**src/rtl/ttc_int_pkg8.sv**
```systemverilog
// Shared constants for the timer interrupt collector: source count, counter width,
// APB register byte offsets and the fixed-priority source encoder.
package ttc_int_pkg8;
  localparam int NUM_SRC = 3;
  localparam int CNT_W   = 8;

  localparam logic [7:0] OFF_RAW  = 8'h00;
  localparam logic [7:0] OFF_PEND = 8'h04;
  localparam logic [7:0] OFF_IEN  = 8'h08;
  localparam logic [7:0] OFF_STAT = 8'h0C;
  localparam logic [7:0] OFF_CNT  = 8'h10;
  localparam logic [7:0] OFF_ID   = 8'h14;

  // Source 1 (bit 0) has the highest priority; 0 means nothing active.
  function automatic logic [1:0] prio_id(input logic [NUM_SRC-1:0] act);
    prio_id = 2'd0;
    for (int i = NUM_SRC - 1; i >= 0; i--) begin
      if (act[i]) prio_id = 2'(i + 1);
    end
  endfunction
endpackage

```
**src/rtl/ttc_int_src8.sv**
```systemverilog
// One timer interrupt source: rising-edge detect, sticky pending bit and saturating event counter.
// Pending and count update one edge after the input rises; the source never stalls.
module ttc_int_src8
  import ttc_int_pkg8::*;
(
  input  logic             clk,
  input  logic             rst_n,
  input  logic             lvl,
  input  logic             pend_clr,
  input  logic             cnt_clr,
  output logic             pend,
  output logic [CNT_W-1:0] cnt
);
  logic prev;
  logic rise;

  assign rise = lvl & ~prev;

  always_ff @(posedge clk) begin
    if (!rst_n) begin
      prev <= 1'b0;
      pend <= 1'b0;
      cnt  <= '0;
    end else begin
      prev <= lvl;
      // A new edge outranks a same-cycle software clear so no event is lost.
      if (rise)          pend <= 1'b1;
      else if (pend_clr) pend <= 1'b0;

      if (cnt_clr)                   cnt <= rise ? CNT_W'(1) : '0;
      else if (rise && (cnt != '1))  cnt <= cnt + CNT_W'(1);
    end
  end
endmodule

```
**src/rtl/ttc_int_ctrl8.sv**
```systemverilog
// Timer interrupt collector: APB register file, per-source edge capture, masked priority request.
// irq8/irq_id8 are registered one edge after pending/enable state; APB is zero-wait, no backpressure.
module ttc_int_ctrl8
  import ttc_int_pkg8::*;
(
  input  logic        pclk8,
  input  logic        n_p_reset8,
  input  logic        psel8,
  input  logic        penable8,
  input  logic        pwrite8,
  input  logic [7:0]  paddr8,
  input  logic [31:0] pwdata8,
  output logic [31:0] prdata8,
  input  logic [3:1]  ttc_int8,
  output logic        irq8,
  output logic [1:0]  irq_id8
);
  logic                 wr_en;
  logic                 rd_en;
  logic [7:0]           word_addr;
  logic                 cnt_clr;
  logic [NUM_SRC-1:0]   pend_clr;
  logic [NUM_SRC-1:0]   pend;
  logic [NUM_SRC-1:0]   ien;
  logic [NUM_SRC-1:0]   active;
  logic [CNT_W-1:0]     cnt [NUM_SRC];
  logic                 unused_bits;

  assign wr_en     = psel8 & penable8 & pwrite8;
  assign rd_en     = psel8 & penable8 & ~pwrite8;
  assign word_addr = {paddr8[7:2], 2'b00};
  assign cnt_clr   = wr_en && (word_addr == OFF_CNT);
  assign pend_clr  = (wr_en && (word_addr == OFF_PEND)) ? pwdata8[NUM_SRC-1:0] : '0;
  assign active    = pend & ien;
  assign unused_bits = ^{pwdata8[31:NUM_SRC], paddr8[1:0]};

  for (genvar i = 0; i < NUM_SRC; i++) begin : g_src
    ttc_int_src8 u_src (
      .clk      (pclk8),
      .rst_n    (n_p_reset8),
      .lvl      (ttc_int8[i+1]),
      .pend_clr (pend_clr[i]),
      .cnt_clr  (cnt_clr),
      .pend     (pend[i]),
      .cnt      (cnt[i])
    );
  end

  always_ff @(posedge pclk8) begin
    if (!n_p_reset8) begin
      ien     <= '0;
      irq8    <= 1'b0;
      irq_id8 <= 2'd0;
    end else begin
      if (wr_en && (word_addr == OFF_IEN)) ien <= pwdata8[NUM_SRC-1:0];
      irq8    <= |active;
      irq_id8 <= prio_id(active);
    end
  end

  always_comb begin
    prdata8 = 32'd0;
    if (rd_en) begin
      case (word_addr)
        OFF_RAW:  prdata8[NUM_SRC-1:0] = ttc_int8;
        OFF_PEND: prdata8[NUM_SRC-1:0] = pend;
        OFF_IEN:  prdata8[NUM_SRC-1:0] = ien;
        OFF_STAT: prdata8[NUM_SRC-1:0] = active;
        OFF_CNT:  prdata8 = {8'h00, cnt[2], cnt[1], cnt[0]};
        OFF_ID:   prdata8[1:0] = irq_id8;
        default:  prdata8 = 32'd0;
      endcase
    end
  end
endmodule

```
**config.mk**
```make
export PLATFORM = asap7
export DESIGN_NAME = ttc_int_ctrl8
export DESIGN_NICKNAME = d
export VERILOG_FILES = /design/src/rtl/ttc_int_pkg8.sv /design/src/rtl/ttc_int_src8.sv /design/src/rtl/ttc_int_ctrl8.sv
export SDC_FILE = /design/constraint.sdc
export NUM_CORES = 1
export LEC_CHECK = 0
export BUFFER_PORTS_ARGS = -buffer_cell BUFx2_ASAP7_75t_R
export CAP_MARGIN = 20
export CORE_MARGIN = 3
export CORE_UTILIZATION = 35
export CORNER = TC
export CTS_CLUSTER_SIZE = 24
export DETAILED_ROUTE_END_ITERATION = 12
export SKIP_CTS_REPAIR_TIMING = 1
export SYNTH_ARGS = -nofsm -noshare
export SYNTH_HDL_FRONTEND = slang
export SYNTH_HIERARCHICAL = 1
export SYNTH_MINIMUM_KEEP_SIZE = 0
export SYNTH_SLANG_ARGS = --single-unit
```
**constraint.sdc**
```tcl
# times in ps, capacitances in fF
create_clock -name pclk8 -period 350 [get_ports pclk8]
set_input_delay 0 -clock pclk8 [delete_from_list [all_inputs] [get_ports pclk8]]
set_output_delay 0 -clock pclk8 [all_outputs]
set_load 2 [all_outputs]
```
Yosys cells after proc, flatten, opt, wreduce, memory -nomap -nowiden

Cells that the tools add are included.

Add/sub/neg operators: 3
Equality and inequality tests: 8
Multiplexer cells: 23
Bitwise gates (word level): 12
Reduce and logical (&&, ||, !) cells: 15

Operators by type and width:

| operator                                                               | number |
|---|---|
| 8-bit two-way mux                                                      | 6 |
| 8-bit by 1-bit adder with 8-bit output (second input constant)         | 3 |
| 24-bit two-way mux                                                     | 1 |
| 8-bit inequality test (second input constant)                          | 3 |
| 21-bit two-way mux                                                     | 1 |
| 6-bit by 2-bit equality test with 1-bit output (second input constant) | 2 |
| 6-bit by 3-bit equality test with 1-bit output (second input constant) | 2 |
| 2-bit case mux with 6 select lines                                     | 1 |
| 2-bit nonzero test                                                     | 6 |
| 1-bit two-way mux                                                      | 10 |
| 8-bit logical NOT                                                      | 1 |
| 1-bit bitwise AND                                                      | 6 |
| 6-bit by 1-bit equality test with 1-bit output (second input constant) | 1 |
| 1-bit logical AND                                                      | 6 |
| 1-bit NOT                                                              | 5 |
| 1-bit case mux with 5 select lines                                     | 1 |
| 2-bit two-way mux                                                      | 2 |
| 3-bit bitwise AND                                                      | 1 |
| 3-bit two-way mux                                                      | 1 |
| 3-bit OR reduction                                                     | 1 |
| 2-bit OR reduction                                                     | 1 |

Bits in registers: 36
Bits of input ports: 48
Output and inout port bits: 35

Longest topological paths before layout

Gate-level depths: netlist of the first run.

Depth after elaboration: 6
Mapped depth: 8
Gate-level depth less buffers: 6

By module

The synthesis of the first run kept the hierarchy.

By module, submodules not included:

| module        | instances | cells an instance | area an instance (um^2) | sequential area each (um^2) |
|---|---|---|---|---|
| ttc_int_src8  | 3         | 59                | 6.882                   | 2.916 |
| ttc_int_ctrl8 | 1         | 98                | 10.002                  | 1.750 |

Worst setup path before layout of the first run

Ideal clock, no wire load.

Path kind: register -> register
Start: register g_src[0].u_src.cnt[0]
End: register g_src[0].u_src.cnt[5]
Arrival time: 205.1 ps
Slack: 124.6 ps
Cell stages (with the launch flop): 6
Cell sequence: DFFHQNx1 OR4x2 OA21x2 BUFx3 AO32x1 NOR2x1

Word-level cells in the longest chain between the ends: 3

Ends and longest elaborated chain:

| what                                                                            | RTL line           | text |
|---|---|---|
| start: declaration                                                              | ttc_int_src8.sv:12 | `output logic [CNT_W-1:0] cnt` |
| start signal: assignment                                                        | ttc_int_src8.sv:30 | `if (cnt_clr) cnt <= rise ? CNT_W'(1) : '0;` |
| start signal: assignment                                                        | ttc_int_src8.sv:31 | `else if (rise && (cnt != '1)) cnt <= cnt + CNT_W'(1);` |
| 8-bit by 1-bit adder with 8-bit output or 8-bit inequality test (tied branches) | ttc_int_src8.sv:31 |  |
| 8-bit two-way mux or 1-bit logical AND (tied branches)                          | ttc_int_src8.sv:31 |  |
| 8-bit two-way mux or 2-bit nonzero test (tied branches)                         | -                  |  |

Parallel ways exist; a longest one is shown, timed or not. The select of a mux whose other input is x is not followed.
A chain may end at the register's enable or synchronous reset.

Worst setup path in the final report of the first run

Start: register g_src[0].u_src.pend
End: output port prdata8[0]

Word-level cells in the longest chain between the ends: 3

Ends and longest elaborated chain:

| what                                 | RTL line            | text |
|---|---|---|
| start: declaration                   | ttc_int_src8.sv:11  | `output logic pend,` |
| start signal: assignment             | ttc_int_src8.sv:22  | `pend <= 1'b0;` |
| start signal: assignment             | ttc_int_src8.sv:27  | `if (rise) pend <= 1'b1;` |
| start signal: assignment             | ttc_int_src8.sv:28  | `else if (pend_clr) pend <= 1'b0;` |
| 3-bit bitwise AND                    | ttc_int_ctrl8.sv:34 | `assign active = pend & ien;` |
| 2-bit case mux with 6 select lines * | ttc_int_ctrl8.sv:64 | `case (word_addr)` |
| 24-bit two-way mux *                 | ttc_int_ctrl8.sv:63 | `if (rd_en) begin` |
| end: declaration                     | ttc_int_ctrl8.sv:13 | `output logic [31:0] prdata8,` |

Mark *: on every way between the ends. The rest lies on a longest branch, timed or not.

==> impl_metrics.ini, run 1 <==
[timing]
tns_ps = 0
maxSlewViolCount = 0
rsz0062_at_grt = no
fin_worst_skew_ps = 4.87
final-setup-viol-count = 0
tightest_slew_ps = 163
clock.fmax_mhz = 4010
finalCritPeriodShare_pct = 71.2
max_slew_margin_pct = 49.0
timing.final.ws_setup_ps = 101
hold_violations = 0
fin_crit_ps = 249

[critical_path]
cpPeakStageDelay_ps = 63
timing.critical_path.buf_inv = 3
critPathKind = flip-flop to output pin
crit_path_start_kind = flip-flop
end_kind = output pin
slowest_stage = DFFHQNx1
path_cells = INVx1, INVx1, AOI21x1, AO32x1, OA211x2, BUFx2
r2r_setup_slack_ps = 114
critical_path_peak_fanout = 3
crit_family = compound AO/OA/AOI/OAI gates
arrival_ps = 249
crit_required_ps = 350
critPathMostFrequentCell = INVx1

[floorplanning]
die_w_um = 15.4
io_pins = 83
chipHeight_um = 15.4
dieArea_um2 = 236
design.core.area_um2 = 82.8
start_util_pct = 37.0
fp-row-count = 33

[synth]
avgSynthCellArea_um2 = 0.111
ys_types = 26
synth_top_area_share_pct = 34.3
yosys-top-cells-area = DFFHQNx1 34%, AND3x1 9.1%, INVx1 7.1%
postSynthCellCount = 275
yosysWarnings = 35
ys_ff_latch = 36
synth-seq-area-share_pct = 34.3
syn_area_um2 = 30.6
yosysTopAreaCell = DFFHQNx1

[clocking]
htreeDepth = 2
cts_root_buffer = BUFx2
clock_path_buffers = 2
cts.sinks = 36
cts_made_buffers = 5
path_clk_slew_ps = 39
clk_latency_ps = 55
tritoncts = built

[detailed_routing]
drt-vias-per-instance = 6.18
vias = 2464
wl_um = 722
drc = 0
initialDrtViolationCount = 42
wl_m3_um = 310
wl_per_cell_um = 1.81
m2_length_um = 269
wl_m4_um = 105
drtPass1Iterations = 3
ant_nets = 0

[finish]
post-route-util_pct = 44.7
drive_gt1_share_pct = 33.0
n_antenna_cell = 0
stdcell_area_um2 = 37.0
final_nets = 380
area_growth_pct = 20.6
seqCellArea_um2 = 10.5
nFillCells = 469
multi_input_area_um2 = 16.5

[pwr]
powerDensity_nw_per_um2 = 6960
finalPower_mw = 0.257
ir_drop_mv = 1.99
p_leak_nw = 33.2

[placed_design]
place_area_um2 = 34.7
dpl.hpwl_um = 570
port_buffers = 43
dpl_worst_slack_ps = 122
gp_congestion = 0.510

[global_route]
grt_pass1_vias = 2254
groute.usage.overall_pct = 3.67
gr-total-overflow = 0
grt_start_max_net_pins = 27
grt_pass1_wl_um = 1110

[hold_path]
hold_class = input pin to flip-flop

[run_status]
outcome = finished, final reports clean

[job]
cap_violations = 0
synthesized netlist by cell type, drive strengths merged:
| cell type | number |
|---|---|
| OA21 | 11 |
| TIELO | 1 |
| AND2 | 14 |
| AND4 | 2 |
| AND5 | 2 |
| NOR3 | 1 |
| AOI21 | 8 |
| INV | 50 |
| NAND2 | 20 |
| NOR2 | 15 |
| AND3 | 33 |
| AO22 | 2 |
| OR4 | 8 |
| AO221 | 2 |
| OR5 | 1 |
| DFFHQN | 36 |
| AO32 | 6 |
| OA211 | 12 |
| OR3 | 16 |
| BUF | 17 |
| OAI21 | 3 |
| AO21 | 15 |
cell families after synthesis:
logic type	after synthesis	share of synthesized area (%)
flops	36	34.3
buf+inv	67	11.6
simple gates	112	33.2
other cells	1	0.143
compound gates	59	20.8
path summary, 6_finish.rpt:
path | cells past startpoint | to | startpoint
min | 4 | g_src[0].u_src/cnt[0] | n_p_reset8
min reg2reg | 1 | g_src[1].u_src/cnt[7] | g_src[1].u_src/cnt[7]
max | 6 | prdata8[0] | g_src[0].u_src/pend
max reg2reg | 4 | g_src[0].u_src/cnt[6] | g_src[0].u_src/cnt[0]
power by group:
group / leakage (nW) / switching, mW / internal (mW)
registers: 7.96 / 0.00282 / 0.124
logic: 23.8 / 0.0172 / 0.0122
clock network: 1.44 / 0.0456 / 0.0559
total: 33.2 / 0.0657 / 0.192
sequential cells by signal, indices dropped and copies added (netlist names):
| register | count |
|---|---|
| g_src.u_src/cnt | 24 |
| g_src.u_src/pend | 3 |
| g_src.u_src/prev | 3 |
| ien | 3 |
| irq8 | 1 |
| irq_id8 | 2 |
worst register-to-register path, stage by stage, from the launching register on:
cell and delay, ps:
DFFHQNx1 75, OR4x2 55, OR3x1 37, OR3x1 36, OA211x2 34
per-layer routing:
layer	share of wire (%)	vias up	global-route usage, %
M2	37	1290	7.11
M1	-	1030	-
M4	15	30	3.07
M5	5.1	0	1.39
M3	43	114	6.51
M7	0	-	0
M6	0	0	0
cell type report:
class / instances / share of cell area [%]
Multi-Input combinational cell: 171 / 44.8
Sequential cell: 36 / 28.4
Timing Repair Buffer: 60 / 11.9
Inverter: 50 / 5.91
Tap cell: 66 / 5.21
Clock buffer: 7 / 2.72
Tie cell: 8 / 0.946
Clock inverter: 1 / 0.197
through the flow:
step | hold slack, ps | std cells
floorplan | 2.29 | 282
global placement | 29.1 | 375
detailed placement | 29.6 | 375
CTS | -39.0 | 383
global route | 1.99 | 399
finish | 3.17 | 399
placed cells by master, fill, tap and decap left out, drive strengths merged:
master	Yosys	layout
BUF	17	67
NAND2	20	20
AND3	33	33
OA211	12	12
AND4	2	2
NOR3	1	1
OR4	8	8
AOI21	8	8
AO32	6	6
OA21	11	11
AO221	2	2
NOR2	15	15
OR5	1	1
AND2	14	14
AND5	2	2
DFFHQN	36	36
OR3	16	16
INV	50	51
AO21	15	15
TIELO	1	8
OAI21	3	3
AO22	2	2
Note: power is estimated with default switching activity, not from simulation.
==> run 2: changes to the inputs <==
- clock period: 350 -> 240 ps (I/O delays scaled with it)
==> impl_metrics.ini, run 2 (synthesis gave the netlist of run 1 again) <==
[clocking]
cts_made_buffers = 5
clock_path_buffers = 2
path_clk_slew_ps = 36
tritoncts = built
cts.sinks = 36
htreeDepth = 2
clk_latency_ps = 54
cts_root_buffer = BUFx2

[detailed_routing]
wl_um = 745
drt-vias-per-instance = 6.05
ant_nets = 0
wl_per_cell_um = 1.78
drtPass1Iterations = 4
vias = 2530
drc = 0
initialDrtViolationCount = 54

[hold_path]
hold_path_depth = 4
hold_class = input pin to flip-flop
worstHoldStart = n_p_reset8
worstHoldEndpoint = g_src[0].u_src/cnt[0]

[global_route]
gr-total-overflow = 0
grt_pass1_vias = 2347
grt_start_max_net_pins = 27
grt_pass1_wl_um = 1150
groute.usage.overall_pct = 3.80

[pwr]
finalPower_mw = 0.341
powerDensity_nw_per_um2 = 8820
ir_drop_mv = 2.02
p_leak_nw = 36.8

[critical_path]
crit_path_start_kind = flip-flop
arrival_ps = 234
slowest_stage = DFFHQNx1
cpPeakStageDelay_ps = 63
timing.critical_path.buf_inv = 3
critPathMostFrequentCell = INVx2
critPathKind = flip-flop to output pin
path_cells = INVx2, INVx2, AOI21x1, AO32x1, OA211x2, BUFx6f
crit_family = compound AO/OA/AOI/OAI gates
critical_path_peak_fanout = 3
rr_worst_depth = 4
r2r_setup_slack_ps = 14
reg2reg_to = g_src[2].u_src/cnt[6]
worstReg2RegStart = g_src[2].u_src/cnt[2]
crit_required_ps = 240
end_kind = output pin

[placed_design]
gp_congestion = 0.510
dpl.hpwl_um = 596
dpl_worst_slack_ps = 20.1
dpl.cell_count = 389
port_buffers = 43

[timing]
final-setup-viol-count = 0
tightest_slew_ps = 107
tns_ps = 0
maxSlewViolCount = 0
fin_crit_ps = 234
rsz0062_at_grt = yes
clock.fmax_mhz = 4270
max_slew_margin_pct = 66.5
fin_worst_skew_ps = 4.82
timing.final.ws_setup_ps = 5.97
finalCritPeriodShare_pct = 97.5
hold_violations = 0

[floorplanning]
io_pins = 83
fp-row-count = 33
dieArea_um2 = 236
die_w_um = 15.4
chipHeight_um = 15.4
start_util_pct = 37.0
design.core.area_um2 = 82.8

[finish]
layout.cells.non_filler = 418
largest_register = g_src.u_src/cnt
final_common_cell = BUFx2
drive_gt1_share_pct = 37.8
layout_common_cells = 62 x BUFx2, 46 x INVx1, 36 x DFFHQNx1
area_growth_pct = 26.0
final_nets = 399
nFillCells = 483
largest_reg_flops = 24
n_antenna_cell = 0

[job]
cap_violations = 0

[run_status]
outcome = finished, final reports clean
## run 2: how the worst max path moves through the flow
stage	end	from	cells after the start	slack, ps
2_1_floorplan	g_src[0].u_src/cnt[5]	g_src[0].u_src/cnt[0]	5	15
3_3_place_gp	g_src[2].u_src/cnt[6]	g_src[2].u_src/cnt[2]	4	22
3_5_place_dp	g_src[2].u_src/cnt[6]	g_src[2].u_src/cnt[2]	4	20
4_1_cts	prdata8[0]	g_src[0].u_src/pend	6	-12
5_1_grt	prdata8[0]	g_src[0].u_src/pend	6	-5
6_report	prdata8[0]	g_src[0].u_src/pend	6	6
## run 2: area by class of cell
type	instances	area [µm²]	area share, %
well taps	66	1.92	4.98
flip-flops and latches	36	10.5	27.2
tie cells	8	0.350	0.906
clock inverters	1	0.0729	0.189
clock buffers	7	0.642	1.66
inverters	50	2.25	5.82
multi-input cells	171	16.5	42.9
repair buffers	79	6.33	16.4
## run 2: tightest hold or removal path, cell delays in order
cell and delay [ps]:
BUFx2 15, BUFx2 36, INVx1 17, AOI21x1 10
## run 2: power by group
part / total, mW / internal [mW] / switching [mW]
Combinational: 0.0512 / 0.0227 / 0.0285
Sequential: 0.183 / 0.180 / 0.00254
Clock: 0.107 / 0.0444 / 0.0622
Total: 0.341 / 0.247 / 0.0932
## run 2: routing by layer
layer  vias to the layer above  part of all wire, %  track usage, %  wire, µm
M1                        1068                    -               -         -
M2                        1312                   37            7.46       279
M7                           -                    0               0         0
M6                           0                    0               0         0
M5                           0                  5.2            1.49        39
M4                          29                   13            2.82        99
M3                         121                   44            6.91       327
## run 2: through the flow
stage          util [%]  instance area [µm²]  hold slack (ps)
2_1_floorplan         -                 31.0             2.29
3_3_place_gp       43.5                 36.0             28.9
3_5_place_dp       43.5                 36.0             28.9
4_1_cts            44.4                 36.7            -36.6
5_1_grt            46.7                 38.6             6.85
6_report           46.7                 38.6             7.53
==> run 3: changes to the inputs <==
==> constraint.sdc (replaced) <==
# times in ps, capacitances in fF
create_clock -name pclk8 -period 240 [get_ports pclk8]
set_input_delay 24 -clock pclk8 [delete_from_list [all_inputs] [get_ports pclk8]]
set_output_delay 24 -clock pclk8 [all_outputs]
set_load 2 [all_outputs]
==> impl_metrics.ini, run 3 (synthesis gave the netlist of run 1 again) <==
[run_status]
outcome = finished, violations left
violations = negative setup slack

[timing]
holdWs_ps = 5.03
max_slew_margin_pct = 74.6
timing.final.ws_setup_ps = -22.6
fin_crit_ps = 263
tightest_slew_ps = 81.1
maxSlewViolCount = 0
clock.fmax_mhz = 3810
rsz0062_at_grt = yes
hold_violations = 0
finalCritPeriodShare_pct = 109
fin_worst_skew_ps = 5.92
final-setup-viol-count = 3

[placed_design]
port_buffers = 43
place_area_um2 = 36.4
gp_congestion = 0.509
dpl_worst_slack_ps = 9.33
dpl.hpwl_um = 605

[critical_path]
critical_path_peak_fanout = 2
critPathKind = flip-flop to output pin
reg2reg_to = g_src[2].u_src/cnt[7]
r2r_setup_slack_ps = 19
end_kind = output pin
cpPeakStageDelay_ps = 59
rr_worst_depth = 4
crit_required_ps = 216
crit_path_start_kind = flip-flop
worstReg2RegStart = g_src[2].u_src/cnt[2]
crit_path_start = g_src[0].u_src/pend
slowest_stage = DFFHQNx1
path_cells = INVx1, AND5x1, AO221x1, OA211x2, BUFx6f
arrival_ps = 239

[pwr]
ir_drop_mv = 2.70
p_leak_nw = 37.4
powerDensity_nw_per_um2 = 9860

[global_route]
grt_pass1_wl_um = 1160
grt_start_max_net_pins = 22
groute.usage.overall_pct = 3.84
gr-total-overflow = 0
grt_pass1_vias = 2345

[finish]
final_nets = 392
area_growth_pct = 25.7
layout_common_cells = 51 x BUFx2, 45 x INVx1, 36 x DFFHQNx1
stdcell_area_um2 = 38.5
n_antenna_cell = 0
drive_gt1_share_pct = 36.8
largest_register = g_src.u_src/cnt
final_common_cell = BUFx2
largest_reg_flops = 24

[clocking]
htreeDepth = 2
cts_root_buffer = BUFx2
path_clk_slew_ps = 39
clk_latency_ps = 55
clock_path_buffers = 2
tritoncts = built
cts.sinks = 36
cts_made_buffers = 5

[floorplanning]
chipHeight_um = 15.4
fp-row-count = 33
io_pins = 83
design.core.area_um2 = 82.8
start_util_pct = 37.0
die_w_um = 15.4
dieArea_um2 = 236

[job]
cap_violations = 0

[hold_path]
hold_path_depth = 3
worstHoldEndpoint = g_src[0].u_src/prev
hold_class = input pin to flip-flop
worstHoldStart = ttc_int8[1]

[detailed_routing]
drt-vias-per-instance = 6.09
wl_um = 750
ant_nets = 0
wl_per_cell_um = 1.82
drc = 0
vias = 2504
initialDrtViolationCount = 49
drtPass1Iterations = 4
run 3: changes by cell type in the layout (fill, tap and decap cells not counted):
cell | previous run | this run
BUFx2 | 62 | 51
BUFx3 | 19 | 22
INVx1 | 46 | 45
INVx2 | 4 | 5
BUFx24 | 0 | 1
run 3: how the worst max path moves through the flow:
stage,to,slack (ps)
3_5_place_dp,prdata8[17],9
6_report,prdata8[0],-23
4_1_cts,prdata8[0],-35
3_3_place_gp,prdata8[8],10
2_1_floorplan,g_src[0].u_src/cnt[4],0.4
5_1_grt,prdata8[2],-30
run 3: where the power goes:
group	total, mW	internal, mW	leakage, nW	switching (mW)
Sequential	0.183	0.180	7.96	0.00253
Combinational	0.0483	0.0206	28.0	0.0277
Clock	0.149	0.0816	1.44	0.0670
Total	0.380	0.282	37.4	0.0973
run 3: final cells by class:
cell class | instances | area [µm²]
Fill cell | 496 | 44.2
Multi-Input combinational cell | 171 | 16.5
Sequential cell | 36 | 10.5
Timing Repair Buffer | 72 | 5.86
Inverter | 50 | 2.26
Tap cell | 66 | 1.92
Clock buffer | 7 | 1.01
Tie cell | 8 | 0.350
Clock inverter | 1 | 0.0729
run 3: stage by stage:
step	std cells	utilization (%)	setup TNS (ps)	power [mW]
2_1_floorplan	282	-	0	0.224
3_3_place_gp	393	43.9	0	0.235
3_5_place_dp	393	43.9	0	0.235
4_1_cts	401	45.2	-95.7	0.376
5_1_grt	411	46.5	-85.6	0.388
6_report	411	46.5	-65.0	0.380
run 3: worst max-delay path, delay by kind of cell, from the launching register on:
kind / cells / cell delay, ps
flops: 1 / 59
compound gates: 2 / 48
simple gates: 1 / 42
buf+inv: 2 / 35
run 3: metal layers:
metal / vias up / track usage [%] / routed length [µm]
M6: 0 / 0 / 0
M1: 1054 / - / -
M7: - / 0 / 0
M3: 135 / 7.21 / 327
M4: 31 / 2.62 / 94
M2: 1284 / 7.59 / 287
M5: 0 / 1.39 / 42
